$ cat src/rtl/gbc_rtc_pkg.sv
// Shared types for the MBC3 real-time clock: register indices, field widths,
// the live/latched time record and the 48-bit save image layout.
package gbc_rtc_pkg;

    localparam int SEC_W  = 6;
    localparam int MIN_W  = 6;
    localparam int HOUR_W = 5;
    localparam int DAY_W  = 9;
    localparam int TIME_W = 2 + DAY_W + HOUR_W + MIN_W + SEC_W;
    localparam int SAVE_W = 48;

    typedef enum logic [3:0] {
        RtcLatch = 4'h0,
        RtcSec   = 4'h8,
        RtcMin   = 4'h9,
        RtcHour  = 4'hA,
        RtcDayLo = 4'hB,
        RtcDayHi = 4'hC
    } rtc_reg_e;

    typedef struct packed {
        logic              day_carry;
        logic              halt;
        logic [DAY_W-1:0]  day;
        logic [HOUR_W-1:0] hour;
        logic [MIN_W-1:0]  min;
        logic [SEC_W-1:0]  sec;
    } rtc_time_t;

    // The upper bits stand in for the prescaler state and are always zero.
    typedef struct packed {
        logic [SAVE_W-TIME_W-1:0] pad;
        rtc_time_t                t;
    } save_image_t;

    // Returns {carry, next}; out-of-range values count up to 63 and wrap silently.
    function automatic logic [6:0] inc60(input logic [5:0] v);
        if (v == 6'd59)      return {1'b1, 6'd0};
        else if (v == 6'd63) return {1'b0, 6'd0};
        else                 return {1'b0, v + 6'd1};
    endfunction

    function automatic logic [5:0] inc24(input logic [4:0] v);
        if (v == 5'd23)      return {1'b1, 5'd0};
        else if (v == 5'd31) return {1'b0, 5'd0};
        else                 return {1'b0, v + 5'd1};
    endfunction

endpackage

$ cat src/rtl/gbc_rtc_counter.sv
// Live MBC3 clock fields with cascaded tick/carry; a write to a field replaces
// it and blocks any carry into or through it. Restore overrides everything.
module gbc_rtc_counter
    import gbc_rtc_pkg::*;
(
    input  logic      clk,
    input  logic      rst,
    input  logic      tick,
    input  logic [4:0] wr_field,
    input  logic [7:0] wr_data,
    input  logic      restore,
    input  rtc_time_t restore_time,
    output rtc_time_t live
);

    rtc_time_t nxt;
    logic      c;

    always_comb begin
        nxt = live;
        c   = tick;

        if (wr_field[0]) begin
            nxt.sec = wr_data[5:0];
            c       = 1'b0;
        end else if (c) begin
            {c, nxt.sec} = inc60(live.sec);
        end

        if (wr_field[1]) begin
            nxt.min = wr_data[5:0];
            c       = 1'b0;
        end else if (c) begin
            {c, nxt.min} = inc60(live.min);
        end

        if (wr_field[2]) begin
            nxt.hour = wr_data[4:0];
            c        = 1'b0;
        end else if (c) begin
            {c, nxt.hour} = inc24(live.hour);
        end

        // Day is split across two registers; either write claims the whole field.
        if (wr_field[3] || wr_field[4]) begin
            if (wr_field[3]) nxt.day[7:0] = wr_data;
            if (wr_field[4]) begin
                nxt.day[8]    = wr_data[0];
                nxt.halt      = wr_data[6];
                nxt.day_carry = wr_data[7];
            end
        end else if (c) begin
            if (live.day == 9'd511) begin
                nxt.day       = '0;
                nxt.day_carry = 1'b1;
            end else begin
                nxt.day = live.day + 9'd1;
            end
        end

        if (restore) nxt = restore_time;
    end

    always_ff @(posedge clk or posedge rst) begin
        if (rst) live <= '0;
        else     live <= nxt;
    end

endmodule

$ cat src/rtl/gbc_mbc3_rtc.sv
// Wishbone target for the MBC3 RTC: prescaler, latch port, latched register set
// and single-cycle response. GBC_RTC_SAVE_EN adds the save/restore image ports.
module gbc_mbc3_rtc
    import gbc_rtc_pkg::*;
#(
    parameter int CLK_HZ = 33554432
) (
    input  logic        clk,
    input  logic        rst,
    input  logic [3:0]  addr,
    input  logic [7:0]  dat_to_target,
    output logic [7:0]  dat_to_initiator,
    input  logic        we,
    input  logic        cyc,
    input  logic        stb,
    output logic        ack,
    output logic        stall
`ifdef GBC_RTC_SAVE_EN
    ,
    output logic [47:0] save_image,
    input  logic [47:0] restore_image,
    input  logic        restore_strobe
`endif
);

    localparam int            PW         = (CLK_HZ > 1) ? $clog2(CLK_HZ) : 1;
    localparam logic [PW-1:0] PRESC_LAST = PW'(CLK_HZ - 1);

    // Valid/ready: a request is taken on every cycle with cyc && stb (never
    // stalled) and answered by ack, with read data, on the following cycle only.
    logic          req;
    logic          wr;
    logic [4:0]    wr_field;
    logic [PW-1:0] presc;
    logic          tick;
    logic          restore;
    rtc_time_t     restore_time;
    rtc_time_t     live;
    rtc_time_t     lat;
    logic          arm;
    logic [7:0]    rd_val;

    assign req   = cyc && stb;
    assign wr    = req && we;
    assign stall = 1'b0;

    assign wr_field = {wr && (addr == RtcDayHi), wr && (addr == RtcDayLo),
                       wr && (addr == RtcHour),  wr && (addr == RtcMin),
                       wr && (addr == RtcSec)};

`ifdef GBC_RTC_SAVE_EN
    logic unused_restore_hi;
    assign unused_restore_hi = ^restore_image[47:TIME_W];
    assign restore           = restore_strobe;
    assign restore_time      = restore_image[TIME_W-1:0];
    assign save_image        = {{(SAVE_W-TIME_W){1'b0}}, live};
`else
    assign restore      = 1'b0;
    assign restore_time = '0;
`endif

    assign tick = !live.halt && (presc == PRESC_LAST);

    always_ff @(posedge clk or posedge rst) begin
        if (rst)                          presc <= '0;
        else if (restore || wr_field[0])  presc <= '0;
        else if (!live.halt)              presc <= tick ? '0 : presc + 1'b1;
    end

    gbc_rtc_counter u_counter (
        .clk         (clk),
        .rst         (rst),
        .tick        (tick),
        .wr_field    (wr_field),
        .wr_data     (dat_to_target),
        .restore     (restore),
        .restore_time(restore_time),
        .live        (live)
    );

    // The latch copies the registered (pre-tick) live values on a 0->1 arm edge.
    always_ff @(posedge clk or posedge rst) begin
        if (rst) begin
            lat <= '0;
            arm <= 1'b0;
        end else begin
            if (wr && (addr == RtcLatch)) begin
                arm <= dat_to_target[0];
                if (dat_to_target[0] && !arm) lat <= live;
            end
            if (!restore) begin
                if (wr_field[0]) lat.sec         <= dat_to_target[5:0];
                if (wr_field[1]) lat.min         <= dat_to_target[5:0];
                if (wr_field[2]) lat.hour        <= dat_to_target[4:0];
                if (wr_field[3]) lat.day[7:0]    <= dat_to_target;
                if (wr_field[4]) begin
                    lat.day[8]    <= dat_to_target[0];
                    lat.halt      <= dat_to_target[6];
                    lat.day_carry <= dat_to_target[7];
                end
            end
        end
    end

    always_comb begin
        rd_val = 8'hFF;
        case (addr)
            RtcLatch: rd_val = {7'b0, arm};
            RtcSec:   rd_val = {2'b0, lat.sec};
            RtcMin:   rd_val = {2'b0, lat.min};
            RtcHour:  rd_val = {3'b0, lat.hour};
            RtcDayLo: rd_val = lat.day[7:0];
            RtcDayHi: rd_val = {lat.day_carry, lat.halt, 5'b0, lat.day[8]};
            default:  rd_val = 8'hFF;
        endcase
    end

    always_ff @(posedge clk or posedge rst) begin
        if (rst) begin
            ack              <= 1'b0;
            dat_to_initiator <= 8'hFF;
        end else begin
            ack <= req;
            if (req) dat_to_initiator <= rd_val;
        end
    end

endmodule

$ cat config.mk
export PLATFORM = ihp-sg13g2
export DESIGN_NAME = gbc_mbc3_rtc
export DESIGN_NICKNAME = d
export VERILOG_FILES = /design/src/rtl/gbc_rtc_pkg.sv /design/src/rtl/gbc_rtc_counter.sv /design/src/rtl/gbc_mbc3_rtc.sv
export SDC_FILE = /design/constraint.sdc
export NUM_CORES = 1
export LEC_CHECK = 0
export BUFFER_PORTS_ARGS = -buffer_cell sg13g2_buf_2
export CORE_ASPECT_RATIO = 1.75
export CORE_MARGIN = 24
export CORE_UTILIZATION = 65
export DETAILED_ROUTE_END_ITERATION = 8
export PLACE_DENSITY = 0.95
export SKIP_LAST_GASP = 1
export SLEW_MARGIN = 0
export SYNTH_ARGS = -nofsm -noshare
export SYNTH_HDL_FRONTEND = slang
export SYNTH_SLANG_ARGS = --single-unit
$ cat constraint.sdc
create_clock -name clk -period 6.1 [get_ports clk]
set_clock_uncertainty 0.15 [all_clocks]
set_input_delay 1.22 -clock clk [delete_from_list [all_inputs] [get_ports clk]]
set_output_delay 1.22 -clock clk [all_outputs]
set_load 0.05 [all_outputs]
==> flow_metrics.py, run 1 <==
metrics = {
    "hold_path": {
        "hold_end": "dat_to_initiator[7]",
        "hp-start": "dat_to_initiator[7]",
        "hp-class": "reg -> reg",
        "min_path_cells": 2,
    },
    "run": {
        "maxCapViolCount": 0,
    },
    "worst_setup_path": {
        "required_ns": 6.11,
        "regToRegStartpoint": "presc[14]",
        "r2r_setup_slack_ns": 4.01,
        "crit_path_end_kind": "flip-flop",
        "worstPathArrival_ns": 3.24,
        "reg2reg_depth": 6,
        "cp_max_fo": 7,
        "reg2reg_to": "u_counter.live[24]",
        "worst-setup-path-type": "in -> reg",
        "startpoint_type": "primary input",
    },
    "die": {
        "ios": 27,
        "die-area_um2": 27830,
        "core_area_um2": 13430,
        "die_w_um": 136.8,
        "tap_cells": 0,
        "rows": 40,
        "die_height_um": 203.4,
        "start_util_pct": 66.81,
    },
    "finish": {
        "final_cell_area_um2": 9921,
        "multi_input_area_um2": 4042,
        "layoutNonFillerInstCount": 590,
        "seqCellArea_um2": 4458,
        "antenna_cells": 0,
        "final_common_cell": "dfrbpq_1",
        "syn2layout_area_growth_pct": 10.60,
        "nFillCells": 478,
        "mostFrequentLayoutCells": "dfrbpq_1, nor2_1, a21oi_1",
        "final_nets": 604,
        "drive_above_1_share_pct": 8.136,
    },
    "sta": {
        "hold_violations": 0,
        "post-route-period-util_pct": 52.92,
        "finalSetupTns_ns": 0,
        "rsz0062_at_grt": "false",
        "fmax_mhz": 309.8,
        "maxSlewHeadroom_pct": 82.59,
        "whs_ns": 0.1522,
        "final-setup-viol-count": 0,
        "drv_fanout": 1,
        "drv_slew": 0,
        "worst_pin_slew_ns": 0.4365,
        "finalCriticalPeriod_ns": 3.228,
    },
    "detailed_routing": {
        "ant_nets": 0,
        "firstDrtPassIters": 5,
        "routed_wl_um": 18690,
        "wire_per_inst_um": 31.68,
        "route.vias.total": 4476,
        "via_per_inst": 7.586,
        "initialDrtViolationCount": 513,
        "drc_errors": 0,
    },
    "cts": {
        "clk_latency_ns": 0.30,
        "numCtsBuffers": 17,
        "path_clk_slew_ns": 0.03,
        "cts_root_buf": "buf_8",
        "cts_sinks": 91,
        "cts_resized": 0,
        "hold_buffers": 0,
        "clock_path_buffers": 2,
        "cts_tree": "done",
        "cts_setup_buffers": 0,
        "htree_levels": 4,
    },
    "grt": {
        "grt_start_max_net_pins": 17,
        "antenna_found_initial": 0,
        "grt.total_usage_pct": 9.278,
        "grt_pass1_vias": 4252,
        "overflow": 0,
        "grt_pass1_wl_um": 29200,
    },
    "placed_design": {
        "io_buffers": 25,
        "gp_congestion": 0.5177,
        "place_area_um2": 9145,
        "place_hpwl_um": 12690,
        "place_inst": 568,
    },
    "logic_synthesis": {
        "synth_nets": 564,
        "yosysUniqueCellTypes": 30,
        "synth_top_area_share_pct": 49.70,
        "synthCells": 547,
        "synth.cell_area_um2": 8970,
        "synth-seq-cells": 91,
        "syn_avg_cell_area_um2": 16.40,
        "synth_top_area_cell": "dfrbpq_1",
        "yosys_warnings": 1,
        "seq_area_frac_synth_pct": 49.70,
        "synth_ff_type": "dfrbpq_1",
        "ys_top_cells_by_area": "dfrbpq_1, mux2_1, nor2_1",
    },
    "pwr": {
        "leakagePower_nw": 305.9,
        "power.density_nw_per_um2": 181.7,
        "ir_worst_vdd_mv": 1.085,
    },
    "run_status": {
        "violations": "fanout limit",
        "status": "complete, but fails checks",
    },
}
metal layers:
metal / routed length, um / share of wire, % / track usage [%] / vias up
Metal4: 2852 / 15 / 2.884 / 6
Metal3: 6252 / 33 / 10.50 / 375
Metal1: - / - / - / 2033
Metal2: 9569 / 51 / 26.01 / 2062
Metal5: 19 / 0.10 / 0 / -
Yosys cell counts (2+ instances only):
library cell,count
o21ai_1,40
a22oi_1,19
xor2_1,19
and3_1,6
a21o_1,5
nand2b_1,14
dfrbpq_1,91
nand4_1,16
inv_1,26
a221oi_1,3
nand2_1,33
nor3_1,15
nor4_2,3
and4_1,4
or2_1,2
xnor2_1,13
nor3_2,2
buf_1,36
nand3b_1,4
nand3_1,17
buf_2,4
a21oi_1,47
and2_1,7
nor2b_1,9
nor2_1,72
mux2_1,36
metrics by stage:
step,power [mW],setup slack (ns),util [%]
after global routing,1.851,2.812,73.89
after global placement,1.198,2.885,68.11
after floorplan,1.157,2.951,-
final,1.803,2.872,73.89
after CTS,1.800,2.973,73.89
after detailed placement,1.213,2.823,68.11
how the worst max path moves through the flow:
stage,startpoint,end,slack (ns)
2_1_floorplan,rst,ack,2.95
3_3_place_gp,stb,lat[24],2.88
3_5_place_dp,stb,lat[25],2.82
4_1_cts,stb,lat[27],2.97
5_1_grt,stb,lat[27],2.81
6_report,stb,lat[27],2.87
registers in the layout (all words and copies together), names as in the netlist:
name,cells
lat,28
u_counter.live,28
presc,25
dat_to_initiator,8
ack,1
arm,1
cells by family (layout without fill, tap and decap cells):
| family | Yosys count | count (layout) | share of synthesized area, % |
|---|---|---|---|
| AOI/OAI and AO/OA | 114 | 114 | 12.29 |
| xor gates and xnor gates | 32 | 32 | 5.178 |
| buffers and inverters | 67 | 110 | 5.158 |
| DFF | 91 | 91 | 49.70 |
| muxes | 36 | 36 | 7.282 |
| other | 1 | 1 | 0.08091 |
| and+or+nand+nor | 206 | 206 | 20.31 |
worst max-delay path: stages:
cell,delay [ns]
buf_2,0.06
nand2_1,0.19
inv_1,0.20
and4_1,0.24
nand3b_1,0.19
buf_1,0.17
buf_1,0.17
buf_1,0.17
buf_1,0.15
buf_1,0.17
nor2_1,0.11
a21oi_1,0.08
o21ai_1,0.12
final cells by class:
cell class	instances	share of cell area, %
flip-flops and latches	91	44.93
multi-input cells	388	40.75
repair buffers	62	4.993
clock buffers	17	7.553
tie cells	1	0.07315
inverters	26	1.426
clock inverters	5	0.2743
power by group:
| group | switching (mW) | internal (mW) |
|---|---|---|
| Clock | 0.184 | 0.395 |
| Sequential | 0.0675 | 0.957 |
| Combinational | 0.109 | 0.0889 |
No activity file was read; power rests on OpenSTA's default activity.
==> run 2: changes to the inputs <==
Settings changed: CORE_UTILIZATION 65 to 55, PLACE_DENSITY 0.95 to 0.86.
Clock period 6.1 ns to 2.65 ns, I/O delays scaled along.
==> flow_metrics.py, run 2 (same netlist as run 1, synthesis figures left out) <==
metrics = {
    "die": {
        "die_height_um": 216.9,
        "die-area_um2": 31360,
        "core_area_um2": 16050,
        "ios": 27,
        "start_util_pct": 55.90,
        "die_w_um": 144.5,
        "tap_cells": 0,
        "rows": 44,
    },
    "cts": {
        "clk_latency_ns": 0.30,
        "cts_root_buf": "buf_8",
        "cts_tree": "done",
        "cts_sinks": 91,
        "hold_buffers": 0,
        "clock_path_buffers": 2,
        "path_clk_slew_ns": 0.03,
        "numCtsBuffers": 17,
        "cts_setup_buffers": 0,
        "htree_levels": 4,
        "cts_resized": 0,
    },
    "finish": {
        "seqCellArea_um2": 4458,
        "mostFrequentLayoutCells": "dfrbpq_1, nor2_1, a21oi_1",
        "nFillCells": 786,
        "final_cell_area_um2": 9943,
        "final_nets": 607,
        "antenna_cells": 0,
        "drive_above_1_share_pct": 8.094,
        "top_regs": "lat x28, u_counter.live x28, presc x25",
        "syn2layout_area_growth_pct": 10.84,
        "final_common_cell": "dfrbpq_1",
        "multi_input_area_um2": 4042,
    },
    "hold_path": {
        "min_path_cells": 2,
        "hp-start": "dat_to_initiator[0]",
        "hp-class": "reg -> reg",
    },
    "worst_setup_path": {
        "worstPathArrival_ns": 2.12,
        "required_ns": 2.68,
        "regToRegStartpoint": "presc[14]",
        "startpoint_type": "flip-flop",
        "reg2reg_to": "u_counter.live[24]",
        "reg2reg_depth": 6,
        "startpoint": "presc[14]",
        "crit_end": "u_counter.live[24]",
        "worst-setup-path-type": "reg -> reg",
        "r2r_setup_slack_ns": 0.56,
        "crit_path_end_kind": "flip-flop",
        "cp_max_fo": 8,
    },
    "run": {
        "maxCapViolCount": 0,
    },
    "sta": {
        "drv_slew": 0,
        "finalSetupTns_ns": 0,
        "finalCriticalPeriod_ns": 2.093,
        "hold_violations": 0,
        "maxSlewHeadroom_pct": 83.08,
        "whs_ns": 0.1356,
        "rsz0062_at_grt": "false",
        "post-route-period-util_pct": 78.97,
        "drv_fanout": 1,
        "final-setup-viol-count": 0,
        "fmax_mhz": 477.9,
        "fin_ws_ns": 0.5574,
        "worst_pin_slew_ns": 0.4244,
    },
    "placed_design": {
        "io_buffers": 25,
        "pre_cts_ws_ns": 0.4215,
        "gp_congestion": 0.5078,
        "place_area_um2": 9166,
        "place_hpwl_um": 13140,
    },
    "grt": {
        "use_metal2_pct": 21.80,
        "antenna_found_initial": 0,
        "grt_start_max_net_pins": 17,
        "grt_util_metal4_pct": 0.8257,
        "top_usage_layer": "Metal2",
        "metal3_usage_pct": 9.335,
        "grt.total_usage_pct": 7.577,
        "overflow": 0,
        "grt_pass1_vias": 4094,
        "grt_pass1_wl_um": 27160,
    },
    "run_status": {
        "status": "complete, but fails checks",
        "violations": "fanout limit",
    },
    "pwr": {
        "leakagePower_nw": 446.3,
        "ir_worst_vdd_mv": 4.017,
        "total_power_mw": 4.104,
        "power.density_nw_per_um2": 412.8,
    },
    "detailed_routing": {
        "route.vias.total": 4202,
        "wire_per_inst_um": 28.46,
        "via_per_inst": 7.086,
        "drc_errors": 0,
        "ant_nets": 0,
        "routed_wl_um": 16880,
        "initialDrtViolationCount": 359,
        "firstDrtPassIters": 5,
    },
}
## run 2: cell types whose count changed in the layout (fill, tap and decap cells not counted), sizes merged
cell and delta:
buf +3
## run 2: metal layers
| metal | vias up | routed length [um] |
|---|---|---|
| Metal4 | 0 | 1677 |
| Metal3 | 244 | 5892 |
| Metal1 | 2048 | - |
| Metal2 | 1910 | 9310 |
| Metal5 | - | 0 |
## run 2: worst min path at each step
stage                                to  slack, ns
finish              dat_to_initiator[0]       0.14
global route        dat_to_initiator[0]       0.16
CTS                 dat_to_initiator[0]       0.14
detailed placement  dat_to_initiator[0]       0.13
global placement    dat_to_initiator[5]       0.12
floorplan           dat_to_initiator[0]       0.11
## run 2: metrics by stage
step	util (%)	cells
after floorplan	-	547
after global placement	57.12	571
after detailed placement	57.12	571
after CTS	61.96	593
after global routing	61.96	593
final	61.96	593
## run 2: area by class of cell
type | count | share of cell area (%)
sequential | 91 | 44.84
multi-input combinational | 388 | 40.66
clock buffer | 17 | 7.536
timing repair buffer | 65 | 5.201
inverter | 26 | 1.423
clock inverter | 5 | 0.2737
tie | 1 | 0.07299
## run 2: where the power goes
group          switching [mW]  internal [mW]
combinational           0.230          0.205
sequential              0.148           2.20
clock                   0.408          0.909
total                   0.786           3.32
## run 2: critical path, stage by stage, from the launching register on
cell and delay, ns:
dfrbpq_1 0.23, nand4_1 0.22, nor4_2 0.24, nand3_1 0.32, nor4_2 0.41, or2_1 0.26, a21o_1 0.15
==> run 3: changes to the inputs <==
Settings changed: CORE_UTILIZATION 55 to 61, PLACE_DENSITY 0.86 to 0.9.
Clock period 2.65 ns to 2 ns, I/O delays scaled along.
==> flow_metrics.py, run 3 (same netlist as run 1, synthesis figures left out) <==
metrics = {
    "worst_setup_path": {
        "worst-setup-path-type": "reg -> reg",
        "cp.buffers_inverters": 1,
        "worst_path_largest_cell_delay_ns": 0.28,
        "worstPathArrival_ns": 1.82,
        "required_ns": 2.01,
        "r2r_setup_slack_ns": 0.19,
        "critPathTopFamily": "simple AND/OR/NAND/NOR gates",
        "slowest_stage": "nand3_1",
        "crit_path_end_kind": "flip-flop",
        "startpoint_type": "flip-flop",
        "cp_max_fo": 7,
        "path_cells": "nand3_1 > nor3_1 > nand3b_1 > nor4_2 > buf_1 > nand4_1 > a22oi_1",
    },
    "cts": {
        "hold_buffers": 0,
        "clk_latency_ns": 0.30,
        "cts_tree": "done",
        "numCtsBuffers": 17,
        "cts_resized": 0,
        "cts_sinks": 91,
        "cts_setup_buffers": 0,
        "clock_path_buffers": 2,
        "path_clk_slew_ns": 0.03,
        "cts_root_buf": "buf_8",
        "htree_levels": 4,
    },
    "sta": {
        "hold_violations": 0,
        "maxSlewHeadroom_pct": 86.51,
        "whs_ns": 0.1334,
        "drv_slew": 0,
        "rsz0062_at_grt": "false",
        "fin_ws_ns": 0.1851,
        "finalSetupTns_ns": 0,
        "post-route-period-util_pct": 90.74,
        "fmax_mhz": 551.0,
        "drv_fanout": 1,
        "worst_pin_slew_ns": 0.3382,
        "final-setup-viol-count": 0,
        "finalCriticalPeriod_ns": 1.815,
    },
    "finish": {
        "mostFrequentLayoutCells": "dfrbpq_1, nor2_1, buf_1",
        "final_cell_area_um2": 10120,
        "top_regs": "lat x28, u_counter.live x28, presc x25",
        "drive_above_1_share_pct": 7.942,
        "syn2layout_area_growth_pct": 12.80,
        "final_nets": 631,
        "final_common_cell": "dfrbpq_1",
        "post-route-util_pct": 71.59,
        "antenna_cells": 0,
    },
    "detailed_routing": {
        "wire_per_inst_um": 27.84,
        "ant_nets": 0,
        "routed_wl_um": 17180,
        "via_per_inst": 6.998,
        "route.vias.total": 4318,
        "drc_errors": 0,
        "initialDrtViolationCount": 354,
        "firstDrtPassIters": 8,
    },
    "die": {
        "die-area_um2": 29110,
        "ios": 27,
        "core_area_um2": 14130,
        "start_util_pct": 63.47,
        "die_height_um": 208.4,
        "die_w_um": 139.7,
        "rows": 41,
        "tap_cells": 0,
    },
    "run": {
        "maxCapViolCount": 0,
    },
    "run_status": {
        "status": "complete, but fails checks",
        "violations": "fanout limit",
    },
    "pwr": {
        "power.density_nw_per_um2": 538.7,
        "leakagePower_nw": 316.9,
        "ir_worst_vdd_mv": 6.029,
    },
    "placed_design": {
        "place_area_um2": 9342,
        "gp_congestion": 0.5057,
        "io_buffers": 25,
        "place_hpwl_um": 13270,
        "pre_cts_ws_ns": 0.1555,
    },
    "grt": {
        "grt_start_max_net_pins": 17,
        "grt_pass1_vias": 4131,
        "overflow": 0,
        "grt_pass1_wl_um": 27480,
        "grt.total_usage_pct": 8.493,
        "antenna_found_initial": 0,
    },
    "hold_path": {
        "hp-class": "reg -> reg",
    },
}
==> run 3: worst paths after layout <==
path,start,endpoint,cells past startpoint
min in group asynchronous,rst,presc[22],2
hold / removal,dat_to_initiator[0],dat_to_initiator[0],2
setup / recovery,u_counter.live[12],u_counter.live[23],7
max in group asynchronous,rst,u_counter.live[10],4
setup reg to reg,u_counter.live[12],u_counter.live[23],7
hold reg to reg,dat_to_initiator[0],dat_to_initiator[0],2
==> run 3: power breakdown <==
| group | total (mW) | internal (mW) | switching [mW] |
|---|---|---|---|
| clock network | 1.74 | 1.20 | 0.539 |
| registers | 3.12 | 2.92 | 0.199 |
| logic | 0.589 | 0.275 | 0.314 |
| total | 5.45 | 4.40 | 1.05 |
==> run 3: through the flow <==
| step | cells | power [mW] |
|---|---|---|
| 5_1_grt | 617 | 5.637 |
| 3_5_place_dp | 595 | 3.708 |
| 6_report | 617 | 5.451 |
| 4_1_cts | 617 | 5.465 |
| 2_1_floorplan | 547 | 3.523 |
| 3_3_place_gp | 595 | 3.657 |
==> run 3: layer usage <==
layer | wire length, um | track usage [%] | vias up
Metal1 | - | - | 2094
Metal5 | 20 | 0 | -
Metal2 | 9626 | 25.53 | 1985
Metal4 | 1723 | 1.004 | 2
Metal3 | 5808 | 9.690 | 237
==> run 3: layout make-up <==
| cell class | instances | area (um2) |
|---|---|---|
| Sequential cell | 91 | 4458 |
| Multi-Input combinational cell | 388 | 4042 |
| Clock inverter | 5 | 27.22 |
| Tie cell | 1 | 7.258 |
| Fill cell | 634 | 4015 |
| Clock buffer | 17 | 749.3 |
| Inverter | 26 | 143.3 |
| Timing Repair Buffer | 89 | 691.3 |
==> run 3: tightest hold or removal path: stages, from the launching register on <==
cell,delay (ns)
dfrbpq_1,0.17
nand2_1,0.04
o21ai_1,0.04
